### config.mk
export PLATFORM = ihp-sg13g2
export DESIGN_NAME = adder_wrapper_bist
export DESIGN_NICKNAME = d
export VERILOG_FILES = /design/src/rtl/adder_wrapper_bist.sv
export SDC_FILE = /design/constraint.sdc
export NUM_CORES = 1
export LEC_CHECK = 0
export BUFFER_PORTS_ARGS = -buffer_cell sg13g2_buf_4
export CAP_MARGIN = 30
export CORE_MARGIN = 22
export CORE_UTILIZATION = 55
export DETAILED_ROUTE_END_ITERATION = 8
export GPL_TIMING_DRIVEN = 1
export PLACE_DENSITY = 0.76
export SLEW_MARGIN = 20
export SYNTH_ARGS = -nofsm -noshare
export SYNTH_HDL_FRONTEND = slang
export SYNTH_SLANG_ARGS = --single-unit
### constraint.sdc
create_clock -name clk -period 2.2 [get_ports clk]
set_input_delay 0.44 -clock clk [delete_from_list [all_inputs] [get_ports clk]]
set_output_delay 0.44 -clock clk [all_outputs]
set_load 0.05 [all_outputs]
### src/rtl/adder_wrapper_bist.sv
// BIST driver/checker for a registered adder wrapper: LFSR operands out,
// wrapper sum/cout in, compared against a pipelined golden a+b.
module adder_wrapper_bist #(
   parameter int unsigned WIDTH       = 16,
   parameter int unsigned LATENCY     = 2,
   parameter int unsigned NUM_VECTORS = 256,
   parameter logic [31:0] SEED        = 32'hACE1_1234
) (
   input  logic             clk,
   input  logic             rst_n,
   input  logic             start,
   output logic [WIDTH-1:0] op_a,
   output logic [WIDTH-1:0] op_b,
   input  logic [WIDTH-1:0] res_sum,
   input  logic             res_cout,
   output logic             busy,
   output logic             done,
   output logic             pass,
   output logic [15:0]      err_count,
   output logic [15:0]      first_err_idx
);

   localparam logic [31:0] SEED_EFF = (SEED == '0) ? 32'd1 : SEED;
   localparam logic [31:0] MASK     = 32'h8020_0003;

   typedef enum logic [1:0] {S_IDLE, S_RUN, S_DRAIN, S_DONE} state_e;

   state_e            state_q, state_d;
   logic [31:0]       lfsr_q, lfsr_d;
   logic [WIDTH-1:0]  op_a_q, op_a_d, op_b_q, op_b_d;
   logic [15:0]       issue_q, issue_d;
   logic [15:0]       err_q, err_d, first_q, first_d;
   logic              busy_q, busy_d, done_q, done_d, pass_q, pass_d;

   // Stage 0 loads together with op_a/op_b; stage k holds the vector that was
   // on the op registers k cycles earlier, so stage LATENCY lines up with res_*.
   logic [LATENCY:0]  vld_q, vld_d;
   logic [WIDTH:0]    exp_q [LATENCY+1];
   logic [WIDTH:0]    exp_d [LATENCY+1];
   logic [15:0]       idx_q [LATENCY+1];
   logic [15:0]       idx_d [LATENCY+1];

   always_ff @(posedge clk or negedge rst_n) begin
      if (!rst_n) begin
         state_q <= S_IDLE;
         lfsr_q  <= SEED_EFF;
         op_a_q  <= '0;
         op_b_q  <= '0;
         issue_q <= '0;
         err_q   <= '0;
         first_q <= '1;
         busy_q  <= 1'b0;
         done_q  <= 1'b0;
         pass_q  <= 1'b0;
         vld_q   <= '0;
         for (int unsigned k = 0; k <= LATENCY; k++) begin
            exp_q[k] <= '0;
            idx_q[k] <= '0;
         end
      end else begin
         state_q <= state_d;
         lfsr_q  <= lfsr_d;
         op_a_q  <= op_a_d;
         op_b_q  <= op_b_d;
         issue_q <= issue_d;
         err_q   <= err_d;
         first_q <= first_d;
         busy_q  <= busy_d;
         done_q  <= done_d;
         pass_q  <= pass_d;
         vld_q   <= vld_d;
         for (int unsigned k = 0; k <= LATENCY; k++) begin
            exp_q[k] <= exp_d[k];
            idx_q[k] <= idx_d[k];
         end
      end
   end

   always_comb begin
      state_d = state_q;
      unique case (state_q)
         S_IDLE, S_DONE: if (start) state_d = S_RUN;
         S_RUN:          if (issue_q == 16'(NUM_VECTORS - 1)) state_d = S_DRAIN;
         S_DRAIN:        if (vld_q[LATENCY-1:0] == '0) state_d = S_DONE;
         default:        state_d = S_IDLE;
      endcase
   end

   always_comb begin
      lfsr_d  = lfsr_q;
      op_a_d  = op_a_q;
      op_b_d  = op_b_q;
      issue_d = issue_q;
      err_d   = err_q;
      first_d = first_q;
      vld_d   = {vld_q[LATENCY-1:0], 1'b0};
      exp_d[0] = '0;
      idx_d[0] = '0;
      for (int unsigned k = 1; k <= LATENCY; k++) begin
         exp_d[k] = exp_q[k-1];
         idx_d[k] = idx_q[k-1];
      end

      if (vld_q[LATENCY] && ({res_cout, res_sum} != exp_q[LATENCY])) begin
         if (err_q != '1) err_d = err_q + 16'd1;
         if (first_q == '1) first_d = idx_q[LATENCY];
      end

      unique case (state_q)
         S_IDLE, S_DONE: begin
            if (start) begin
               lfsr_d  = SEED_EFF;
               issue_d = '0;
               err_d   = '0;
               first_d = '1;
            end
         end
         S_RUN: begin
            op_a_d   = lfsr_q[WIDTH-1:0];
            op_b_d   = lfsr_q[31:32-WIDTH];
            lfsr_d   = (lfsr_q >> 1) ^ (lfsr_q[0] ? MASK : 32'd0);
            vld_d[0] = 1'b1;
            exp_d[0] = {1'b0, lfsr_q[WIDTH-1:0]} + {1'b0, lfsr_q[31:32-WIDTH]};
            idx_d[0] = issue_q;
            issue_d  = issue_q + 16'd1;
         end
         default: ;
      endcase

      busy_d = (state_d == S_RUN) || (state_d == S_DRAIN);
      done_d = (state_d == S_DONE);
      pass_d = (state_d == S_DONE) && (err_d == '0);
   end

   assign op_a          = op_a_q;
   assign op_b          = op_b_q;
   assign busy          = busy_q;
   assign done          = done_q;
   assign pass          = pass_q;
   assign err_count     = err_q;
   assign first_err_idx = first_q;

endmodule

Word-level counts from Yosys, hierarchy flattened

Cells that the tools add are included.

Register bits after elaboration: 219
Output and inout bits: 67
Input bits: 20
Word-level logic and storage cells: 61

Equal/unequal tests: 11
Muxes and demuxes: 20
Bitwise gates (word level): 1
Reduce and logical (&&, ||, !) cells: 9
Add/subtract/negate cells: 3

Operators by type and width:

| cell                    | count |
|---|---|
| $mux W16                | 10 |
| $mux W32                | 2 |
| $pmux W32 S2            | 1 |
| $add A16 B1 Y16 const B | 2 |
| $pmux W16 S2            | 1 |
| $xor A31 B32 Y32        | 1 |
| $add A16 B16 Y17        | 1 |
| $mux W17                | 1 |
| $ne A17 B17 Y1          | 1 |
| $eq A16 B16 Y1 const B  | 1 |
| $eq A16 B8 Y1 const B   | 1 |
| $logic_not A16 Y1       | 1 |
| $ne A16 B16 Y1 const B  | 1 |
| $eq A2 B2 Y1 const B    | 4 |
| $mux W2                 | 3 |
| $pmux W2 S3             | 1 |
| $eq A2 B1 Y1 const B    | 2 |
| $logic_not A2 Y1        | 2 |
| $logic_and A1 B1 Y1     | 2 |
| $ne A2 B2 Y1 const B    | 1 |
| $reduce_and A2 Y1       | 1 |
| $reduce_bool A2 Y1      | 1 |
| $reduce_or A2 Y1        | 1 |
| $logic_or A1 B1 Y1      | 1 |
| $mux W1                 | 1 |

Logic depth before layout (Yosys ltp)

Gate-level depths: netlist of the first run.

Depth in word-level cells: 7
Mapped depth: 13
Mapped depth without buffers: 11

Least setup slack after synthesis of the first run

OpenSTA, ideal clock, no wires.

Path type: flip-flop to flip-flop
From: register err_q[0] (netlist: err_count[0])
To: register pass_q (netlist: pass)
Arrival: 1.708 ns
Setup time: 0.120 ns
Setup slack: 0.372 ns
Period minus slack after synthesis: 1.828 ns
Stages on the path, launching flop included: 10
Cells stage by stage: dfrbpq_1 and4_1 and3_1 buf_2 nand4_1 nor3_2 mux2_1 and2_1 nor4_2 and4_1

Cells in the longest elaborated chain, start to end: 7

Ends and longest elaborated chain:

| element                                           | RTL line | source |
|---|---|---|
| from (decl)                                       | 32       | `logic [15:0] err_q, err_d, first_q, first_d;` |
| from (signal assigned)                            | 66       | `err_q <= err_d;` |
| $add A16 B1 Y16 or $ne A16 B16 Y1 (tied branches) | 105      | `if (err_q != '1) err_d = err_q + 16'd1;` |
| $mux W16 *                                        | 105      |  |
| $mux W16 *                                        | 104      | `if (vld_q[LATENCY] && ({res_cout, res_sum} != exp_q[LATENCY])) begin` |
| $mux W16                                          | 111      | `if (start) begin` |
| $mux W16 *                                        | 109      | `unique case (state_q)` |
| named net err_d[12]                               | 32       |  |
| $logic_not A16 Y1 *                               | 132      | `pass_d = (state_d == S_DONE) && (err_d == '0);` |
| $logic_and A1 B1 Y1 *                             | 132      |  |
| named net pass_d                                  | 33       | `logic busy_q, busy_d, done_q, done_d, pass_q, pass_d;` |
| to (signal assigned)                              | 70       | `pass_q <= pass_d;` |
| to (decl)                                         | 33       |  |

Mark *: on every way through the listed nets, which the timed path passes. The rest lies on a longest branch.
A chain may end at the register's enable or synchronous reset.

==> metrics.md, run 1 <==
| Metric | Value |
|---|---|
| Setup WS pre-CTS | roughly 260 ps |
| Peak supply drop | 7430 uV |
| Clk pin slew, worst setup/hold paths | around 30 ps |
| Top Ports | 87 |
| Area of the multi-input gates | roughly 4700 sq um |
| Antenna violations before repair | 0 |
| CP startpoint | lfsr_q[0] |
| Number of buffers created by CTS | 33 |
| Critical Path AT | a little over 2000 ps |
| Critical Path Sink Type | flip-flop |
| Setup Crit Path Kind | reg -> reg |
| Mapped Cells | a little under 800 |
| Final setup viols | 0 |
| Tap cells | 0 |
| Leak pwr | 0.791 uW |
| CTS tree | done |
| Hold wc startpoint | idx_d[7] |
| Post-route cell area | ~19,000 sq um |
| Final std cells w/o fill | just over 900 |
| Gpl congestion | a little over 0.5 |
| Global routing's busiest layer | Metal2 |
| Grt ovf | 0 |
| Worst-margin pin slew | between 400 and 500 ps |
| Die height | about 220 microns |
| Worst r2r src | lfsr_q[0] |
| Final wirelength | ~25 mm |
| GRT Total Usage | about 7% |
| Post-layout total power | ~15,000 uW |
| Post-route minimum period | around 1900 ps |
| Starting Density | around 55% |
| Wire per inst | between 20 and 30 microns |
| Metal4 track demand over resource | less than 1% |
| Clock Skews | 13.8 ps |
| RSZ-0062 raised after global routing | no |
| Crit path required time | 2310 ps |
| Cell taking the most area after synthesis | dfrbpq_1 |
| Vias in the first global route | 6,134 |
| Later-pin clock latency in the skew report | 300 ps |
| Setup WS post-layout | between 200 and 300 ps |
| Grt Metal2 use | about 18% |
| Die area | approximately 46,000 sq um |
| Final Hold Fails | 0 |
| # Post-CTS Setup Buffers | 0 |
| Post-CTS sizing | 0 |
| Metal3 Use GR | a little under an eighth |
| Hold_buf cts | 0 |
| Initial DRC count | a little over 300 |
| First-pass GRT wire length | approximately 40 mm |
| Mean Syn Cell Area | 20.8 sq um |
| Top_reg_cell synth | dfrbpq_1 |
| Final ANT Viol Nets | 0 |
| Share of layout cells above drive strength 1 | ~15% |
| Std-Cell Rows | 45 |
| Placed inst area | 17,400 sq um |
| Seq cells post-synth | around 220 |
| Area grow syn2layout | 17.1% |
| Status | finished, final reports clean |
| Mapped cell area | 16,100 sq um |
| Synth cell types | 39 |
| Fmax | ~520 MHz |
| Syn Nets | roughly 790 |
| Fillers | approximately 1,300 |
| Max cap viols | 0 |
| Post-detailed-placement half-perimeter wirelength | approximately 19 mm |
| Final Cycle Share | 86.7% |
| Synth top area cells | dfrbpq_1 67%, o21ai_1 3.2%, xnor2_1 3.1% |
| Die X | 215 microns |
| # DRC | 0 |
| Largest net degree at the start of global routing | 9 |
| Routed via count | 5,862 |
| Crit-path max FO | 8 |
| Rel. slew slack | 83.4% |
| Most frequent cell after synthesis | dfrbpq_1 |
| Core area | roughly 29,000 sq um |
| DR pass1 iterations | 4 |
| Max-slew violation count | 0 |
| Setup TNS | 0 ps |
| Top-area cell type share of the netlist area | approximately 67% |
| Hold WC Path Type | reg -> reg |
| Register area share after synthesis | 66.6% |
| Placed Cells | 879 |
| Root Buffer Master | buf_8 |
| Max-fanout violation count | 0 |
| Clock sink count | about 220 |
| H-tree level count | 2 |
| Synth top cells by count | 219 x dfrbpq_1, 57 x o21ai_1, 48 x inv_1, 48 x nand2_1, 47 x buf_1 |
| Nets | just over 900 |
| YS warnings | 1 |
| I/O Buffers | 86 |
| Pwr dens | roughly 800 nW/um^2 |
| FF/Latch Area | roughly 11,000 sq um |
| Routed vias/inst | about 6.4 |
| Worst-case clock buffer depth | 3 |
| Ant diodes | 0 |
| Crit path launch type | flip-flop |
power breakdown:
part	switching (uW)	internal, uW
Sequential	725	7640
Clock	1060	2070
Combinational	2110	1570
Total	3890	11300
flip-flops by register name, summed over array words and instances (netlist names):
name,flops
busy,1
exp_q,17
err_count,16
vld_q,3
op_b,16
state_q,2
lfsr_q,32
pass,1
idx_d,32
exp_d,34
idx_q,16
issue_q,16
first_err_idx,16
done,1
op_a,16
area by class of cell:
cell class / count / share of cell area (%)
clock buffer: 34 / 7.59
inverter: 50 / 1.48
multi-input combinational: 451 / 24.7
sequential: 219 / 56.8
timing repair buffer: 159 / 9.45
cell families (layout without fill, tap and decap cells):
kind of cell / Yosys count / after routing / synth area share [%]
AO/OA/AOI/OAI: 142 / 142 / 8.92
multiplexers: 16 / 16 / 1.80
flip-flops: 219 / 219 / 66.6
buffers and inverters: 104 / 243 / 4.55
XOR/XNOR: 47 / 47 / 4.23
AND/OR/NAND/NOR: 246 / 246 / 13.9
routing by layer:
metal   vias to the layer above  routed length (microns)
Metal1                     3049                        -
Metal2                     2709                    12700
Metal3                      104                    11800
Metal4                        0                      339
Metal5                        -                        0
final timing paths:
check,endpoint,slack (ps),cells past startpoint
min in group asynchronous,issue_q[9],500,2
hold / removal,idx_q[7],190,0
hold reg to reg,idx_q[7],190,0
setup / recovery,exp_d[33],290,8
max in group asynchronous,err_count[1],1100,4
setup reg to reg,exp_d[33],290,8
cells in the final DEF (no fill, tap or decap), drive strengths merged:
cell / count
dfrbpq: 219
buf: 193
o21ai: 57
inv: 50
nand2: 49
a21oi: 44
nor2: 41
xnor2: 34
nand2b: 29
and2: 29
nand3: 23
a21o: 23
nand4: 16
mux2: 16
xor2: 13
a22oi: 13
nor3: 12
nor2b: 11
nor4: 11
or2: 7
and3: 7
and4: 6
a221oi: 5
or3: 3
or4: 1
nand3b: 1
stage by stage:
stage	utilization (%)	hold slack, ps
2_1_floorplan	-	184
3_3_place_gp	60.0	185
3_5_place_dp	60.0	184
4_1_cts	65.0	191
5_1_grt	65.0	189
6_report	65.0	190
worst max-delay path: stages, from the launching register on:
cell and delay, ps:
dfrbpq_1 300, nor2b_2 210, a221oi_1 110, or4_1 260, a21oi_2 170, nor4_1 100
nor4_2 220, nor2_1 120, a221oi_1 240
Power figures use the tool's default switching activity.
==> run 2: changes to the inputs <==
- BUFFER_PORTS_ARGS: -buffer_cell sg13g2_buf_4 -> default
- DONT_BUFFER_PORTS: default -> 1
- PLACE_DENSITY: 0.76 -> 0.73
==> metrics.md, run 2 (same netlist as run 1, synthesis figures left out) <==
| Metric | Value |
|---|---|
| Worst-case clock buffer depth | 3 (unchanged) |
| Most frequent cells in the layout | 219 x dfrbpq_1, 57 x o21ai_1, 48 x inv_1, 48 x nand2_1 (was 219 x dfrbpq_1, 86 x buf_4, 70 x buf_1, 57 x o21ai_1) |
| Std-Cell Rows | 45 (unchanged) |
| Crit path required time | 2370 ps (was 2310 ps) |
| Clk pin slew, worst setup/hold paths | 30 ps (about the same) |
| Hold WC Path Type | reg -> reg (unchanged) |
| Max cap viols | 0 (unchanged) |
| CP cell instances | and3_1 > nand4_1 > nor3_2 > mux2_1 > and2_1 > nor4_2 > and4_1 (was nor2b_2 > a221oi_1 > or4_1 > a21oi_2 > nor4_1 > nor4_2 > nor2_1 > a221oi_1) |
| Final core utilization | 59.9% (was 65.0%) |
| Final Cycle Share | 85.9% (was 86.7%) |
| I/O Buffers | 0 (was 86) |
| # Post-CTS Setup Buffers | 0 (unchanged) |
| Worst hold path depth | 0 (unchanged) |
| Crit-path slowest cell | dfrbpq_1 (unchanged) |
| Final std cells w/o fill | 794 (was 913) |
| Die height | 215 microns (unchanged) |
| Fmax | 529 MHz (was 524 MHz) |
| Clock Skews | 12.3 ps (was 13.8 ps) |
| Hold wc startpoint | idx_d[18] (was idx_d[7]) |
| Later-pin clock latency in the skew report | 300 ps (about the same) |
| First-pass GRT wire length | 37.1 mm (was 39.6 mm) |
| Post-CTS sizing | 0 (unchanged) |
| Status | finished, final reports clean (unchanged) |
| Routed via count | 5,430 (was 5,862) |
| Max-slew violation count | 0 (unchanged) |
| Core area | 29,100 sq um (unchanged) |
| Rel. slew slack | 85.4% (was 83.4%) |
| Worst-margin pin slew | 367 ps (was 416 ps) |
| Critical Path AT | 2060 ps (was 2020 ps) |
| RSZ-0062 raised after global routing | no (unchanged) |
| Critical Path Sink Type | flip-flop (unchanged) |
| Pwr dens | 837 nW/um^2 (was 804 nW/um^2) |
| Final Hold Fails | 0 (unchanged) |
| Nets | 815 (was 934) |
| Placed Cells | 760 (was 879) |
| Die X | 215 microns (unchanged) |
| Final wirelength | 23.7 mm (was 24.8 mm) |
| Hold_buf cts | 0 (unchanged) |
| Peak supply drop | 8660 uV (was 7430 uV) |
| Vias in the first global route | 5,501 (was 6,134) |
| Post-layout total power | 14,600 uW (was 15,200 uW) |
| Gpl congestion | 0.505 (was 0.519) |
| DR pass1 iterations | 5 (was 4) |
| Post-route minimum period | 1890 ps (was 1910 ps) |
| Root Buffer Master | buf_8 (unchanged) |
| Worst r2r src | err_count[4] (was lfsr_q[0]) |
| Final ANT Viol Nets | 0 (unchanged) |
| Setup slack, reg-to-reg | 310 ps (was 290 ps) |
| Final setup viols | 0 (unchanged) |
| Largest net degree at the start of global routing | 220 (was 9) |
| H-tree level count | 2 (unchanged) |
| Max FFs per register | 34 (unchanged) |
| Clock sink count | 219 (unchanged) |
| Most common cell after layout, fill and taps aside | dfrbpq_1 (unchanged) |
| Ant diodes | 0 (unchanged) |
| Antenna violations before repair | 0 (unchanged) |
| Tap cells | 0 (unchanged) |
| GRT Total Usage | 6.77% (was 7.19%) |
| Reg2reg end | pass (was exp_d[33]) |
| Fillers | 1,359 (was 1,295) |
| Max-fanout violation count | 0 (unchanged) |
| Die area | 46,300 sq um (unchanged) |
| Grt Metal2 use | 16.9% (was 17.6%) |
| Metal3 Use GR | 10.8% (was 11.8%) |
| # DRC | 0 (unchanged) |
| Crit path launch type | flip-flop (unchanged) |
| Routed vias/inst | 6.84 (was 6.42) |
| Crit-path max FO | 6 (was 8) |
| Setup TNS | 0 ps (unchanged) |
| Setup Crit Path Kind | reg -> reg (unchanged) |
| Area grow syn2layout | 7.98% (was 17.1%) |
| Leak pwr | 0.857 uW (was 0.791 uW) |
| Metal4 track demand over resource | 0.0390% (was 0.0683%) |
| Initial DRC count | 356 (was 302) |
| Post-detailed-placement half-perimeter wirelength | 16.5 mm (was 18.5 mm) |
| Global routing's busiest layer | Metal2 (unchanged) |
| Top Ports | 87 (unchanged) |
| Share of layout cells above drive strength 1 | 6.30% (was 15.1%) |
| Wire per inst | 29.8 microns (was 27.2 microns) |
| Number of buffers created by CTS | 33 (unchanged) |
| CTS tree | done (unchanged) |
| Hold path endpoint | idx_d[2] (was idx_q[7]) |
| Worst Reg2Reg Path Length in Cells | 7 (was 8) |
| Starting Density | 55.5% (unchanged) |
| Hold_ws | 190 ps (about the same) |
| Grt ovf | 0 (unchanged) |
| Crit-path max cell delay | 370 ps (was 300 ps) |
run 2: critical path: cells and delay by family (launching register included):
kind             cells  cell delay (ps)
DFF                  1              370
muxes                1              210
and+or+nand+nor      6             1200
run 2: how the worst max path moves through the flow:
stage | start | to | slack [ps] | cells after the start
floorplan | err_count[0] | pass | 370 | 9
global placement | res_sum[10] | pass | 360 | 10
finish | err_count[4] | pass | 310 | 7
global route | err_count[4] | pass | 180 | 7
CTS | lfsr_q[0] | exp_d[31] | 340 | 9
detailed placement | res_sum[7] | pass | 290 | 10
run 2: cell type report:
type                            count  area [sq um]  area share, %
Multi-Input combinational cell    451          4660           26.8
Inverter                           50           279           1.61
Sequential cell                   219         10700           61.6
Clock buffer                       34          1430           8.24
Timing Repair Buffer               40           307           1.76
run 2: through the flow:
stage	worst slack (ps)	cell area [sq um]
after floorplan	372	16100
after global placement	362	16000
after detailed placement	288	16000
after CTS	341	17400
after global routing	180	17400
final	309	17400
run 2: per-layer routing:
metal | wire [microns] | up-vias
Metal5 | 0 | -
Metal2 | 12300 | 2521
Metal4 | 544 | 0
Metal3 | 10800 | 109
Metal1 | - | 2800
run 2: report_power, final:
part	internal, uW	total (uW)	switching, uW
Sequential	7640	8960	1320
Combinational	1080	2470	1400
Clock	2070	3130	1060
==> run 3: changes to the inputs <==
- RECOVER_POWER: default -> 25
==> metrics.md, run 3 (same netlist as run 1, synthesis figures left out) <==
| Metric | Value |
|---|---|
| Clock Skews | 12.3 ps (unchanged) |
| Pwr dens | 837 nW/um^2 (about the same) |
| Final setup viols | 0 (unchanged) |
| CP cell instances | and3_1 > nand4_1 > nor3_2 > mux2_1 > and2_1 > nor4_2 > and4_1 (unchanged) |
| Worst hold path depth | 0 (unchanged) |
| Most frequent cells in the layout | 219 x dfrbpq_1, 57 x o21ai_1, 49 x inv_1, 48 x nand2_1 (was 219 x dfrbpq_1, 57 x o21ai_1, 48 x inv_1, 48 x nand2_1) |
| Routed vias/inst | 6.84 (unchanged) |
| Reg2reg end | pass (unchanged) |
| Fmax | 529 MHz (unchanged) |
| Hold WC Path Type | reg -> reg (unchanged) |
| Clock sink count | 219 (unchanged) |
| Most common cell after layout, fill and taps aside | dfrbpq_1 (unchanged) |
| Routed via count | 5,430 (unchanged) |
| Final wirelength | 23.7 mm (unchanged) |
| Worst Reg2Reg Path Length in Cells | 7 (unchanged) |
| Top Ports | 87 (unchanged) |
| Rel. slew slack | 85.4% (unchanged) |
| Setup WS post-layout | 309 ps (unchanged) |
| Metal4 WL | 544 microns (unchanged) |
| Post-layout total power | 14,600 uW (unchanged) |
| Hold path endpoint | idx_d[2] (unchanged) |
| Setup TNS | 0 ps (unchanged) |
| Setup slack, reg-to-reg | 310 ps (about the same) |
| Final Cycle Share | 85.9% (unchanged) |
| Max cap viols | 0 (unchanged) |
| Worst r2r src | err_count[4] (unchanged) |
| # DRC | 0 (unchanged) |
| CTS tree | done (unchanged) |
| Crit-path slowest cell | dfrbpq_1 (unchanged) |
| Max FFs per register | 34 (unchanged) |
| Die area | 46,300 sq um (unchanged) |
| Die X | 215 microns (unchanged) |
| Tap cells | 0 (unchanged) |
| Nets | 815 (unchanged) |
| Max-fanout violation count | 0 (unchanged) |
| Leak pwr | 0.857 uW (about the same) |
| RSZ-0062 raised after global routing | no (unchanged) |
| Crit-path max cell delay | 370 ps (about the same) |
| Critical Path AT | 2060 ps (about the same) |
| # Post-CTS Setup Buffers | 0 (unchanged) |
| Status | finished, final reports clean (unchanged) |
| Detailed-routing wirelength on Metal2 | 12.3 mm (unchanged) |
| Ant diodes | 0 (unchanged) |
| Crit-path max FO | 6 (unchanged) |
| Setup Crit Path Kind | reg -> reg (unchanged) |
| Worst-case clock buffer depth | 3 (unchanged) |
| Std-Cell Rows | 45 (unchanged) |
| Worst-margin pin slew | 367 ps (unchanged) |
| First-pass GRT wire length | 37.1 mm (unchanged) |
| Peak supply drop | 8660 uV (about the same) |
| DR WL Metal3 | 10.8 mm (unchanged) |
| DR pass1 iterations | 5 (unchanged) |
| Area of the multi-input gates | 4660 sq um (unchanged) |
| Core area | 29,100 sq um (unchanged) |
| Initial DRC count | 356 (unchanged) |
| Hold_buf cts | 0 (unchanged) |
| Clk pin slew, worst setup/hold paths | 30 ps (about the same) |
| I/O Buffers | 0 (unchanged) |
| Die height | 215 microns (unchanged) |
| Starting Density | 55.5% (unchanged) |
| Post-CTS sizing | 0 (unchanged) |
| Setup WS pre-CTS | 288 ps (unchanged) |
| Later-pin clock latency in the skew report | 300 ps (about the same) |
| Final Hold Fails | 0 (unchanged) |
| Root Buffer Master | buf_8 (unchanged) |
| Final std cells w/o fill | 794 (unchanged) |
| FF/Latch Area | 10,700 sq um (unchanged) |
| H-tree level count | 2 (unchanged) |
| Vias in the first global route | 5,501 (unchanged) |
| Hold wc startpoint | idx_d[18] (unchanged) |
| Number of buffers created by CTS | 33 (unchanged) |
| Share of layout cells above drive strength 1 | 6.17% (was 6.30%) |
| Crit path required time | 2370 ps (about the same) |
| Placed Cells | 760 (unchanged) |
| Fillers | 1,360 (was 1,359) |
| Antenna violations before repair | 0 (unchanged) |
| Max-slew violation count | 0 (unchanged) |
| Gpl congestion | 0.505 (unchanged) |
| Area grow syn2layout | 7.97% (was 7.98%) |
| Grt ovf | 0 (unchanged) |
| Largest net degree at the start of global routing | 220 (unchanged) |
| Critical Path Sink Type | flip-flop (unchanged) |
| Crit path launch type | flip-flop (unchanged) |
| Post-detailed-placement half-perimeter wirelength | 16.5 mm (unchanged) |
| Wire per inst | 29.8 microns (unchanged) |
| Post-route minimum period | 1890 ps (unchanged) |
| GRT Total Usage | 6.77% (unchanged) |
| Final ANT Viol Nets | 0 (unchanged) |
-- run 3: cell types whose count changed in the layout (fill, tap and decap cells not counted) --
| cell | change |
|---|---|
| inv_1 | +1 |
| inv_2 | -1 |
-- run 3: cell type report --
class                           instances  area share (%)
Clock buffer                           34            8.24
Multi-Input combinational cell        451            26.8
Timing Repair Buffer                   40            1.76
Sequential cell                       219            61.6
Inverter                               50            1.60
-- run 3: power breakdown --
| part | switching [uW] | internal, uW |
|---|---|---|
| Sequential | 1320 | 7640 |
| Combinational | 1400 | 1080 |
| Clock | 1060 | 2070 |
| Total | 3770 | 10800 |
-- run 3: worst max-delay path by stage --
stage	startpoint	to	depth (start not counted)
after floorplan	err_count[0]	pass	9
after global placement	res_sum[10]	pass	10
after detailed placement	res_sum[7]	pass	10
after CTS	lfsr_q[0]	exp_d[31]	9
after global routing	err_count[4]	pass	7
final	err_count[4]	pass	7
-- run 3: metal layers --
layer   global-route usage (%)  up-vias  share of wire, %
Metal3                    10.8      109                46
Metal4                  0.0390        0               2.3
Metal2                    16.9     2521                52
Metal1                       -     2800                 -
Metal5                       0        -                 0
-- run 3: metrics by stage --
step	util (%)	cell area [sq um]	hold WS (ps)
after detailed placement	55.0	16000	184
after floorplan	-	16100	184
after global placement	55.0	16000	184
after CTS	59.9	17400	184
final	59.9	17400	190
after global routing	59.9	17400	182
-- run 3: critical path: cells and delay by family, from the launching register on --
kind | cells | cell delay (ps)
and+or+nand+nor | 6 | 1200
DFF | 1 | 370
muxes | 1 | 210
